`src/rtl/addsub_pipe.sv`:
```
// Pipelined add/sub: CHUNK bits per stage, carry rippled stage to stage.
// Optional saturation on signed overflow when ADDSUB_SAT_EN is defined.
module addsub_pipe #(
  parameter int WIDTH = 32,
  parameter int CHUNK = 8
) (
  input  logic             clk,
  input  logic             rst_n,
  input  logic             in_valid,
  output logic             in_ready,
  input  logic [WIDTH-1:0] A,
  input  logic [WIDTH-1:0] B,
  input  logic             op,
`ifdef ADDSUB_SAT_EN
  input  logic             sat,
`endif
  output logic             out_valid,
  input  logic             out_ready,
  output logic [WIDTH-1:0] sum,
  output logic             sf,
  output logic             cf,
  output logic             of,
  output logic             zf
);

  localparam int STAGES = WIDTH / CHUNK;

  logic             w_adv;
  logic [WIDTH-1:0] w_bx;

  assign w_adv    = ~out_valid | out_ready;
  assign in_ready = w_adv;
  assign w_bx     = B ^ {WIDTH{op}};

  for (genvar k = 0; k < STAGES; k++) begin : g_st
    localparam int  IW   = WIDTH - k * CHUNK;
    localparam int  SW   = (k + 1) * CHUNK;
    localparam bit  LAST = (k == STAGES - 1);

    logic [IW-1:0]    w_ina;
    logic [IW-1:0]    w_inb;
    logic [CHUNK-1:0] w_ca;
    logic [CHUNK-1:0] w_cb;
    logic             w_cin;
    logic             w_vin;
    logic [CHUNK:0]   w_add;
    logic [SW-1:0]    w_snext;
    logic [SW-1:0]    w_sload;
`ifdef ADDSUB_SAT_EN
    logic             w_sat_in;
`endif

    logic             r_v;
    logic [SW-1:0]    r_s;
    logic             r_c;

    if (k == 0) begin : g_head
      assign w_ina   = A;
      assign w_inb   = w_bx;
      assign w_cin   = op;
      assign w_vin   = in_valid;
      assign w_snext = w_add[CHUNK-1:0];
`ifdef ADDSUB_SAT_EN
      assign w_sat_in = sat;
`endif
    end else begin : g_body
      assign w_ina   = g_st[k-1].g_pass.r_a;
      assign w_inb   = g_st[k-1].g_pass.r_b;
      assign w_cin   = g_st[k-1].r_c;
      assign w_vin   = g_st[k-1].r_v;
      assign w_snext = {w_add[CHUNK-1:0], g_st[k-1].r_s};
`ifdef ADDSUB_SAT_EN
      assign w_sat_in = g_st[k-1].g_pass.r_sat;
`endif
    end

    assign w_ca  = w_ina[CHUNK-1:0];
    assign w_cb  = w_inb[CHUNK-1:0];
    assign w_add = {1'b0, w_ca} + {1'b0, w_cb}
                 + {{CHUNK{1'b0}}, w_cin};

    always_ff @(posedge clk) begin
      if (!rst_n) begin
        r_v <= 1'b0;
        r_s <= '0;
        r_c <= 1'b0;
      end else if (w_adv) begin
        r_v <= w_vin;
        r_s <= w_sload;
        r_c <= w_add[CHUNK];
      end
    end

    if (!LAST) begin : g_pass
      localparam int RW = IW - CHUNK;
      logic [RW-1:0] r_a;
      logic [RW-1:0] r_b;
`ifdef ADDSUB_SAT_EN
      logic          r_sat;
`endif

      assign w_sload = w_snext;

      always_ff @(posedge clk) begin
        if (!rst_n) begin
          r_a <= '0;
          r_b <= '0;
`ifdef ADDSUB_SAT_EN
          r_sat <= 1'b0;
`endif
        end else if (w_adv) begin
          r_a <= w_ina[IW-1:CHUNK];
          r_b <= w_inb[IW-1:CHUNK];
`ifdef ADDSUB_SAT_EN
          r_sat <= w_sat_in;
`endif
        end
      end
    end else begin : g_tail
      logic w_cmsb;
      logic w_of;
      logic r_of;
      logic r_sf;
      logic r_zf;

      // Carry into the MSB recovered from the MSB sum bit.
      assign w_cmsb = w_add[CHUNK-1] ^ w_ca[CHUNK-1] ^ w_cb[CHUNK-1];
      assign w_of   = w_cmsb ^ w_add[CHUNK];

`ifdef ADDSUB_SAT_EN
      logic w_clamp;
      assign w_clamp = w_sat_in & w_of;
      assign w_sload = w_clamp
        ? {w_ca[CHUNK-1], {(WIDTH-1){~w_ca[CHUNK-1]}}}
        : w_snext;
`else
      assign w_sload = w_snext;
`endif

      always_ff @(posedge clk) begin
        if (!rst_n) begin
          r_of <= 1'b0;
          r_sf <= 1'b0;
          r_zf <= 1'b0;
        end else if (w_adv) begin
          r_of <= w_of;
          r_sf <= w_sload[WIDTH-1];
          r_zf <= (w_sload == '0);
        end
      end
    end
  end

  assign out_valid = g_st[STAGES-1].r_v;
  assign sum       = g_st[STAGES-1].r_s;
  assign cf        = g_st[STAGES-1].r_c;
  assign of        = g_st[STAGES-1].g_tail.r_of;
  assign sf        = g_st[STAGES-1].g_tail.r_sf;
  assign zf        = g_st[STAGES-1].g_tail.r_zf;

endmodule

```
`config.mk`:
```
export PLATFORM = ihp-sg13g2
export DESIGN_NAME = addsub_pipe
export DESIGN_NICKNAME = d
export VERILOG_FILES = /design/src/rtl/addsub_pipe.sv
export SDC_FILE = /design/constraint.sdc
export NUM_CORES = 1
export LEC_CHECK = 0
export ABC_AREA = 1
export BUFFER_PORTS_ARGS = -buffer_cell sg13g2_buf_2
export CAP_MARGIN = 30
export CORE_AREA = 18 18 190 193
export CTS_BUF_LIST = sg13g2_buf_4 sg13g2_buf_8
export DETAILED_ROUTE_END_ITERATION = 10
export DIE_AREA = 0 0 208 211
export PLACE_DENSITY = 0.77
export SLEW_MARGIN = 10
export SYNTH_ARGS = -nofsm -noshare
export SYNTH_HDL_FRONTEND = slang
export SYNTH_SLANG_ARGS = --single-unit
```
`constraint.sdc`:
```
create_clock -name clk -period 1.8 [get_ports clk]
set_input_delay 0 -clock clk [delete_from_list [all_inputs] [get_ports clk]]
set_output_delay 0 -clock clk [all_outputs]
set_load 0.05 [all_outputs]
```
==> results of run 1 <==
[critical path: stages, from the launching register on]
cell and delay, ns:
dfrbpq_1 0.19, nor2b_1 0.19, inv_1 0.19, buf_4 0.15
buf_1 0.13, buf_1 0.16, o21ai_1 0.12, a21oi_1 0.05
dlygate4sd3_1 0.38
[area by class of cell]
type | instances | share of cell area (%)
clock buffers | 49 | 5.631
clock inverters | 6 | 0.1591
inverters | 97 | 2.599
multi-input cells | 583 | 27.92
flip-flops and latches | 186 | 44.39
tie cells | 186 | 6.577
repair buffers | 263 | 12.72
[flip-flops by register name, summed over array words and instances (netlist names)]
name,cells
g_st.g_pass.r_b,48
cf,1
g_st.r_v,3
g_st.g_pass.r_a,48
sum,31
g_st.r_s,48
g_st.r_c,3
out_valid,1
sf,1
of,1
zf,1
[Yosys cell counts]
| master | count |
|---|---|
| nand3_1 | 6 |
| buf_1 | 63 |
| a21oi_2 | 1 |
| nand2_2 | 35 |
| buf_8 | 2 |
| nor2_1 | 9 |
| dfrbpq_1 | 186 |
| inv_4 | 1 |
| nor3_1 | 4 |
| xor2_1 | 31 |
| inv_1 | 96 |
| a21oi_1 | 187 |
| nand4_1 | 2 |
| buf_16 | 1 |
| nor4_1 | 4 |
| nor2b_1 | 5 |
| nor2_2 | 2 |
| xnor2_1 | 56 |
| buf_4 | 1 |
| o21ai_1 | 185 |
| tiehi | 1 |
| nand2b_1 | 2 |
| nand2_1 | 54 |
[logic make-up (layout without fill, tap and decap cells)]
logic type | after synthesis | in the layout | synth area share (%)
AOI/OAI and AO/OA | 373 | 373 | 21.25
and+or+nand+nor | 123 | 123 | 6.769
other | 1 | 186 | 0.04551
xor gates and xnor gates | 87 | 87 | 7.918
DFF | 186 | 186 | 57.13
buffers and inverters | 164 | 415 | 6.883
[where the power goes]
part | total (uW) | switching (uW) | internal, uW
registers | 6110 | 123 | 5980
clock network | 3150 | 1150 | 2000
logic | 854 | 495 | 358
total | 10100 | 1770 | 8340
[routing by layer]
| layer | vias to the layer above | global-route usage [%] |
|---|---|---|
| Metal5 | - | 0 |
| Metal3 | 76 | 14.13 |
| Metal1 | 3933 | - |
| Metal4 | 0 | 0.09918 |
| Metal2 | 3036 | 21.34 |
[worst paths after layout]
| kind | depth (start not counted) | to | start | slack [ns] |
|---|---|---|---|---|
| worst min-delay path | 5 | g_st[0].r_s[5] | A[4] | 0.04 |
| worst max-delay path | 8 | g_st[0].r_c | out_valid | 0.14 |
| worst min register to register | 2 | g_st[1].r_s[6] | g_st[1].r_s[6] | 0.29 |
| worst max register to register | 8 | g_st[0].r_c | out_valid | 0.14 |
[per-stage QoR]
step	hold slack, ns	cells
after global routing	0.01008	1370
after floorplan	0.1385	1119
after global placement	0.2072	1260
final	0.03879	1370
after CTS	0.002612	1368
after detailed placement	0.2081	1260
==> results.toml, run 1 <==
[placed_design]
place.gp.congestion = 0.5282
port_buffers = 106
place_area_sq_mm = 0.01844
pre_cts_ws_ns = 0.3509
hpwl_um = 21130

[logic_synthesis]
yosys.area.top_type = "dfrbpq_1"
netlist_top_cells_area = "dfrbpq_1 57%, a21oi_1 11%, o21ai_1 11%"
ys.warnings.count = 1
netlist_area_sq_mm = 0.01595
ys_types = 23
netlist.area_leader.share_pct = 57.13
postSynthCellCount = 934
synth_area_per_cell_sq_um = 17.08
ys_seq_elements = 186
seq_area_frac_synth_pct = 57.13

[clocking]
cts.path.max_buffers = 3
hold_buffers = 53
cts.sinks = 186
root_buffer = "buf_8"
cts.htree.levels = 5
cts_tree = "done"
cts_resized = 0
worstSkewPairLatency_ns = 0.31
cts_buffers = 49
clkTransAtPathRegs_ns = 0.03
cts_setup_buffers = 0

[global_route]
grt_usage_pct = 8.729
globalRouteOverflowTotal = 0
grt_max_degree = 17
grt_pass1_wl_um = 45340
grt_pass1_vias = 7399
antenna_found_initial = 0

[finish]
fin_area_sq_mm = 0.02053
multi_input_area_sq_mm = 0.005732
fillCellCount = 1400
final_core_util_pct = 68.89
drive_gt1_share_pct = 14.38
seq_area_sq_mm = 0.009112
layout_common_cells = "187 x a21oi_1, 186 x dfrbpq_1, 186 x tiehi"
final_common_cell = "a21oi_1"
num-nets-final = 1435
num_antenna_cells = 0
synthToLayoutAreaGrowth_pct = 28.70

[detailed_routing]
wl_metal2_um = 15100
drc = 0
viasPerCell = 5.142
ant_nets = 0
drtIter0Drc = 281
drtPass1Iterations = 4
wl_per_cell_um = 20.64
metal3_length_um = 12570
vias = 7045
routed_wl_um = 28280
wl_metal4_um = 612
dr.max_layer_used = "Metal4"

[timing]
tns_ns = 0
fmax_mhz = 601.0
slew_violations = 0
finalCritPeriodShare_pct = 92.44
slew_headroom_pct = 91.08
rsz0062_at_grt = "no"
finalCriticalPeriod_ns = 1.664
setup_viol = 0
fanout_violations = 1
clock_skew_ns = 0.009995
worst_slew_pin_slew_ns = 0.2235
hold_viol = 0
layout_setup_ws_ns = 0.1362

[floorplanning]
coreArea_sq_mm = 0.02980
num_tap_cells = 0
io_pins = 107
rows = 46
initial_utilization_pct = 53.53
die_w_um = 208
die_y_um = 211
dieArea_sq_mm = 0.04389

[pwr]
finalPower_uw = 10110
vdd_drop_max_v = 0.01312
total_leakage_power_uw = 0.7146
power_density_mw_per_mm2 = 492.7

[setup_path]
endpoint_kind = "flip-flop"
critPathArrivalTime_ns = 1.85
cp-start-kind = "flip-flop"
critPathKind = "reg -> reg"
critPathMaxFanout = 8
worst_ep_required_time_ns = 1.99

[flow_run]
drv_cap = 0

[min_path]
hp-class = "in -> reg"

[status]
status = "finished with violations"
violations = "max-fanout violations"
Power figures use the tool's default switching activity.
==> run 2: changes to the inputs <==
--- a/config.mk
+++ b/config.mk
@@ -6,7 +6,7 @@
 export NUM_CORES = 1
 export LEC_CHECK = 0
 export ABC_AREA = 1
-export BUFFER_PORTS_ARGS = -buffer_cell sg13g2_buf_2
+export BUFFER_PORTS_ARGS = -buffer_cell sg13g2_buf_4
 export CAP_MARGIN = 30
 export CORE_AREA = 18 18 190 193
 export CTS_BUF_LIST = sg13g2_buf_4 sg13g2_buf_8
==> results.toml, run 2 (synthesized netlist as in run 1, its figures left out) <==
[timing]
worst_slew_pin_slew_ns = 0.2365
fanout_violations = 1
slew_violations = 0
tns_ns = 0
rsz0062_at_grt = "no"
finalCriticalPeriod_ns = 1.625
setup_viol = 0
hold_viol = 0
clock_skew_ns = 0.006982
finalCritPeriodShare_pct = 90.29
fmax_mhz = 615.3
slew_headroom_pct = 90.57
whs_ns = 0.02273

[clocking]
worstSkewPairLatency_ns = 0.31
cts.sinks = 186
cts.htree.levels = 5
root_buffer = "buf_8"
cts_buffers = 49
cts.path.max_buffers = 3
clkTransAtPathRegs_ns = 0.03
cts_tree = "done"

[finish]
layout_common_cells = "187 x a21oi_1, 186 x dfrbpq_1, 186 x tiehi"
reg_top3 = "g_st.g_pass.r_a x48, g_st.g_pass.r_b x48, g_st.r_s x48"
final_common_cell = "a21oi_1"
num_antenna_cells = 0
synthToLayoutAreaGrowth_pct = 32.22
fillCellCount = 1320
drive_gt1_share_pct = 14.43
num-nets-final = 1430
seq_area_sq_mm = 0.009112
multi_input_area_sq_mm = 0.005735

[global_route]
grt_usage_pct = 8.720
antenna_found_initial = 0
grt_pass1_vias = 7323
globalRouteOverflowTotal = 0
grt_pass1_wl_um = 45260
grt_max_degree = 17

[detailed_routing]
ant_nets = 0
drtPass1Iterations = 4
drc = 0
viasPerCell = 5.164
wl_per_cell_um = 20.61
vias = 7049
drtIter0Drc = 331
routed_wl_um = 28140

[flow_run]
drv_cap = 0

[floorplanning]
dieArea_sq_mm = 0.04389
num_tap_cells = 0
io_pins = 107
rows = 46
die_y_um = 211
initial_utilization_pct = 53.53
coreArea_sq_mm = 0.02980
die_w_um = 208

[status]
status = "finished with violations"
violations = "max-fanout violations"

[pwr]
vdd_drop_max_v = 0.007348
power_density_mw_per_mm2 = 483.4
total_leakage_power_uw = 0.6999

[placed_design]
port_buffers = 106
place.gp.congestion = 0.5196
hpwl_um = 20960

[setup_path]
critPathMaxFanout = 3
cp-start-kind = "primary input"
critPathArrivalTime_ns = 1.80
rrSetupSlack_ns = 0.25
endpoint_kind = "flip-flop"
critPathKind = "in -> reg"
worst_ep_required_time_ns = 1.97

[min_path]
hp-class = "in -> reg"
==> run 2: layout make-up <==
type                    count  area share, %
flip-flops and latches    186          43.21
repair buffers            258          15.02
clock buffers              49          5.481
tie cells                 186          6.402
multi-input cells         583          27.20
inverters                  97          2.530
clock inverters             6         0.1549
==> run 2: power by group <==
part           switching, uW  total [uW]  internal (uW)
sequential               126        6110           5980
combinational            496         911            415
clock                   1170        3170           2000
==> run 2: timing repair <==
| action | in CTS | in global routing |
|---|---|---|
| resized for setup | 0 | 1 |
| endpoints found under the setup margin | 0 | 5 |
| setup buffers | 0 | 0 |
| hold endpoints to repair | 57 | 0 |
| hold buffers | 57 | 0 |
==> run 2: critical path: stages <==
cell and delay, ns:
dlygate4sd3_1 0.37, buf_4 0.08, o21ai_1 0.17, a21oi_2 0.12, o21ai_1 0.16, nand2_2 0.07
nand2_2 0.05, nand2_2 0.05, nand2_2 0.05, nand2_2 0.05, nand2_2 0.04, nand2_2 0.05
nand2_2 0.04, nand2_1 0.04, dlygate4sd3_1 0.38, a21oi_1 0.08
==> run 2: metrics by stage <==
| step | cell area, sq um | util (%) | total power [uW] | setup slack, ns | std cells |
|---|---|---|---|---|---|
| after CTS | 21080 | 70.76 | 10220 | 0.1521 | 1365 |
| final | 21090 | 70.77 | 10190 | 0.1747 | 1365 |
| after floorplan | 17290 | - | 6673 | 0.4977 | 1119 |
| after global placement | 18960 | 63.65 | 6948 | 0.2894 | 1253 |
| after global routing | 21090 | 70.77 | 10520 | 0.07790 | 1365 |
| after detailed placement | 18960 | 63.65 | 6973 | 0.1764 | 1253 |
==> run 2: worst paths after layout <==
| path | start | endpoint | cells after the start |
|---|---|---|---|
| worst max-delay path | B[0] | g_st[0].r_c | 16 |
| worst max register to register | out_valid | sum[21] | 8 |
| worst min-delay path | A[5] | g_st[0].r_s[5] | 4 |
| worst min register to register | g_st[1].r_s[3] | g_st[1].r_s[3] | 2 |
==> run 2: metal layers <==
layer	global-route usage (%)	up-vias	wire length (um)	share of wire (%)
Metal1	-	3938	-	-
Metal2	21.27	3038	15170	54
Metal3	14.23	71	12590	45
Metal4	0	2	372	1.3
Metal5	0	-	6	0.021
==> run 3: changes to the inputs <==
--- a/config.mk
+++ b/config.mk
@@ -5,14 +5,12 @@
 export SDC_FILE = /design/constraint.sdc
 export NUM_CORES = 1
 export LEC_CHECK = 0
-export ABC_AREA = 1
 export BUFFER_PORTS_ARGS = -buffer_cell sg13g2_buf_4
 export CAP_MARGIN = 30
-export CORE_AREA = 18 18 190 193
+export CORE_AREA = 18 18 232 235
 export CTS_BUF_LIST = sg13g2_buf_4 sg13g2_buf_8
 export DETAILED_ROUTE_END_ITERATION = 10
-export DIE_AREA = 0 0 208 211
-export PLACE_DENSITY = 0.77
+export DIE_AREA = 0 0 250 253
 export SLEW_MARGIN = 10
 export SYNTH_ARGS = -nofsm -noshare
 export SYNTH_HDL_FRONTEND = slang
==> results.toml, run 3 <==
[logic_synthesis]
ys.warnings.count = 1
yosys.area.top_type = "dfrbpq_1"
synth_simple_gate_area_share_pct = 24.51
yosys-mux-area-fraction_pct = 0.9010
netlist.area_leader.share_pct = 50.28
synth_comb_area_leader = "simple AND/OR/NAND/NOR gates"
ys_top_cells_by_count = "297 x nand2_1, 186 x dfrbpq_1, 165 x a21oi_1"
ys_types = 34
synth_area_per_cell_sq_um = 15.28
netlist_top_cells_area = "dfrbpq_1 50%, nand2_1 12%, a21oi_1 8.3%"
synth.most_common_cell = "nand2_1"
seq_area_frac_synth_pct = 50.28
synth_compound_area_share_pct = 12.27
postSynthCellCount = 1186
ys_seq_elements = 186
ys.flop_type = "dfrbpq_1"
netlist_area_sq_mm = 0.01812
synthXorXnorAreaFrac_pct = 6.327

[finish]
layout_common_cells = "297 x nand2_1, 186 x dfrbpq_1, 186 x tiehi"
drive_gt1_share_pct = 10.60
fillCellCount = 2667
reg_top3 = "g_st.g_pass.r_a x48, g_st.g_pass.r_b x48, g_st.r_s x48"
synthToLayoutAreaGrowth_pct = 26.75
final_common_cell = "nand2_1"
multi_input_area_sq_mm = 0.007976
seq_area_sq_mm = 0.009112
num_antenna_cells = 0
num-nets-final = 1659

[detailed_routing]
drc = 0
viasPerCell = 5.306
wl_per_cell_um = 20.39
ant_nets = 0
routed_wl_um = 32500
drtIter0Drc = 242
drtPass1Iterations = 4
vias = 8457

[global_route]
grt_pass1_wl_um = 53400
globalRouteOverflowTotal = 0
grt_usage_pct = 6.902
antenna_found_initial = 0
grt_pass1_vias = 8994
grt_max_degree = 17

[timing]
finalCritPeriodShare_pct = 90.76
slew_headroom_pct = 85.98
finalCriticalPeriod_ns = 1.634
hold_viol = 0
tns_ns = 0
fanout_violations = 1
rsz0062_at_grt = "no"
whs_ns = 0.01705
slew_violations = 0
clock_skew_ns = 0.004995
setup_viol = 0
fmax_mhz = 612.1
worst_slew_pin_slew_ns = 0.3515

[floorplanning]
die_y_um = 253
initial_utilization_pct = 39.38
io_pins = 107
dieArea_sq_mm = 0.06325
die_w_um = 250
rows = 57
coreArea_sq_mm = 0.04602
num_tap_cells = 0

[clocking]
cts.htree.levels = 5
root_buffer = "buf_8"
cts_setup_buffers = 0
cts_tree = "done"
cts.sinks = 186
clkTransAtPathRegs_ns = 0.03
worstSkewPairLatency_ns = 0.31
cts.path.max_buffers = 3
cts_buffers = 49

[placed_design]
hpwl_um = 25220
place.gp.congestion = 0.5047
port_buffers = 106

[status]
status = "finished with violations"
violations = "max-fanout violations"

[setup_path]
critPathKind = "reg -> reg"
endpoint_kind = "flip-flop"
cp-start-kind = "flip-flop"
critPathMaxFanout = 8
critPathArrivalTime_ns = 1.81
worst_ep_required_time_ns = 1.97

[pwr]
power_density_mw_per_mm2 = 436.9
vdd_drop_max_v = 0.01585
total_leakage_power_uw = 1.570

[flow_run]
drv_cap = 0

[min_path]
hp-class = "in -> reg"
## run 3: cell count changes after synthesis, moves of 12 or more
cell / delta
nand2_1: +243
o21ai_1: -144
nor2_1: +93
inv_1: -79
nor3_1: +50
nand2_2: -35
a21oi_1: -22
buf_1: +20
xnor2_1: -20
nand2b_1: +17
nand3_1: +14
xor2_1: +12
## run 3: worst paths after layout
check,start,end,slack [ns],depth (start not counted)
max reg2reg,out_valid,g_st[0].r_s[0],0.17,9
max,out_valid,g_st[0].r_s[0],0.17,9
min reg2reg,g_st[2].r_v,g_st[2].r_v,0.29,2
min,A[1],g_st[0].r_s[1],0.02,5
## run 3: per-stage QoR
stage	total power, uW	instance area, sq um	instances	setup slack (ns)	utilization (%)
finish	10040	22970	1594	0.1663	49.92
global route	10390	22970	1594	0.04292	49.92
CTS	10100	22970	1594	0.02260	49.90
detailed placement	6839	20860	1483	0.2564	45.33
global placement	6826	20860	1483	0.3119	45.33
floorplan	6577	19470	1371	0.4089	-
## run 3: final cells by class
cell class	instances	share of cell area, %
timing repair buffer	269	14.12
multi-input combinational	880	34.72
clock buffer	49	5.031
tie	186	5.876
sequential	186	39.67
inverter	18	0.4423
clock inverter	6	0.1422
## run 3: cells by family (layout without fill, tap and decap cells)
kind of cell           after synthesis  after routing
other                                1            186
XOR/XNOR                            79             79
buffers and inverters              119            342
multiplexers                         9              9
AO/OA/AOI/OAI                      234            234
AND/OR/NAND/NOR                    558            558
flip-flops                         186            186
## run 3: layer usage
metal	routed length (um)	track usage, %
Metal5	0	0
Metal4	245	0
Metal3	15700	12.08
Metal2	16550	15.82
## run 3: worst max-delay path, cell delays in order, from the launching register on
cell and delay, ns:
dfrbpq_1 0.18, nor2b_1 0.15, inv_2 0.11, buf_1 0.14, buf_2 0.14, buf_2 0.13, buf_1 0.12, and3_1 0.09
dlygate4sd3_1 0.37, nor3_1 0.07
## run 3: timing repair
action	4_1_cts	5_1_grt
setup endpoints to repair	0	1
hold buffers	56	0
gates resized for setup	0	3
hold endpoints to repair	57	0
## run 3: report_power, final
| part | internal, uW | total, uW | switching [uW] |
|---|---|---|---|
| registers | 5900 | 6010 | 116 |
| clock network | 2000 | 3160 | 1160 |
| logic | 413 | 861 | 448 |
| total | 8310 | 10000 | 1720 |
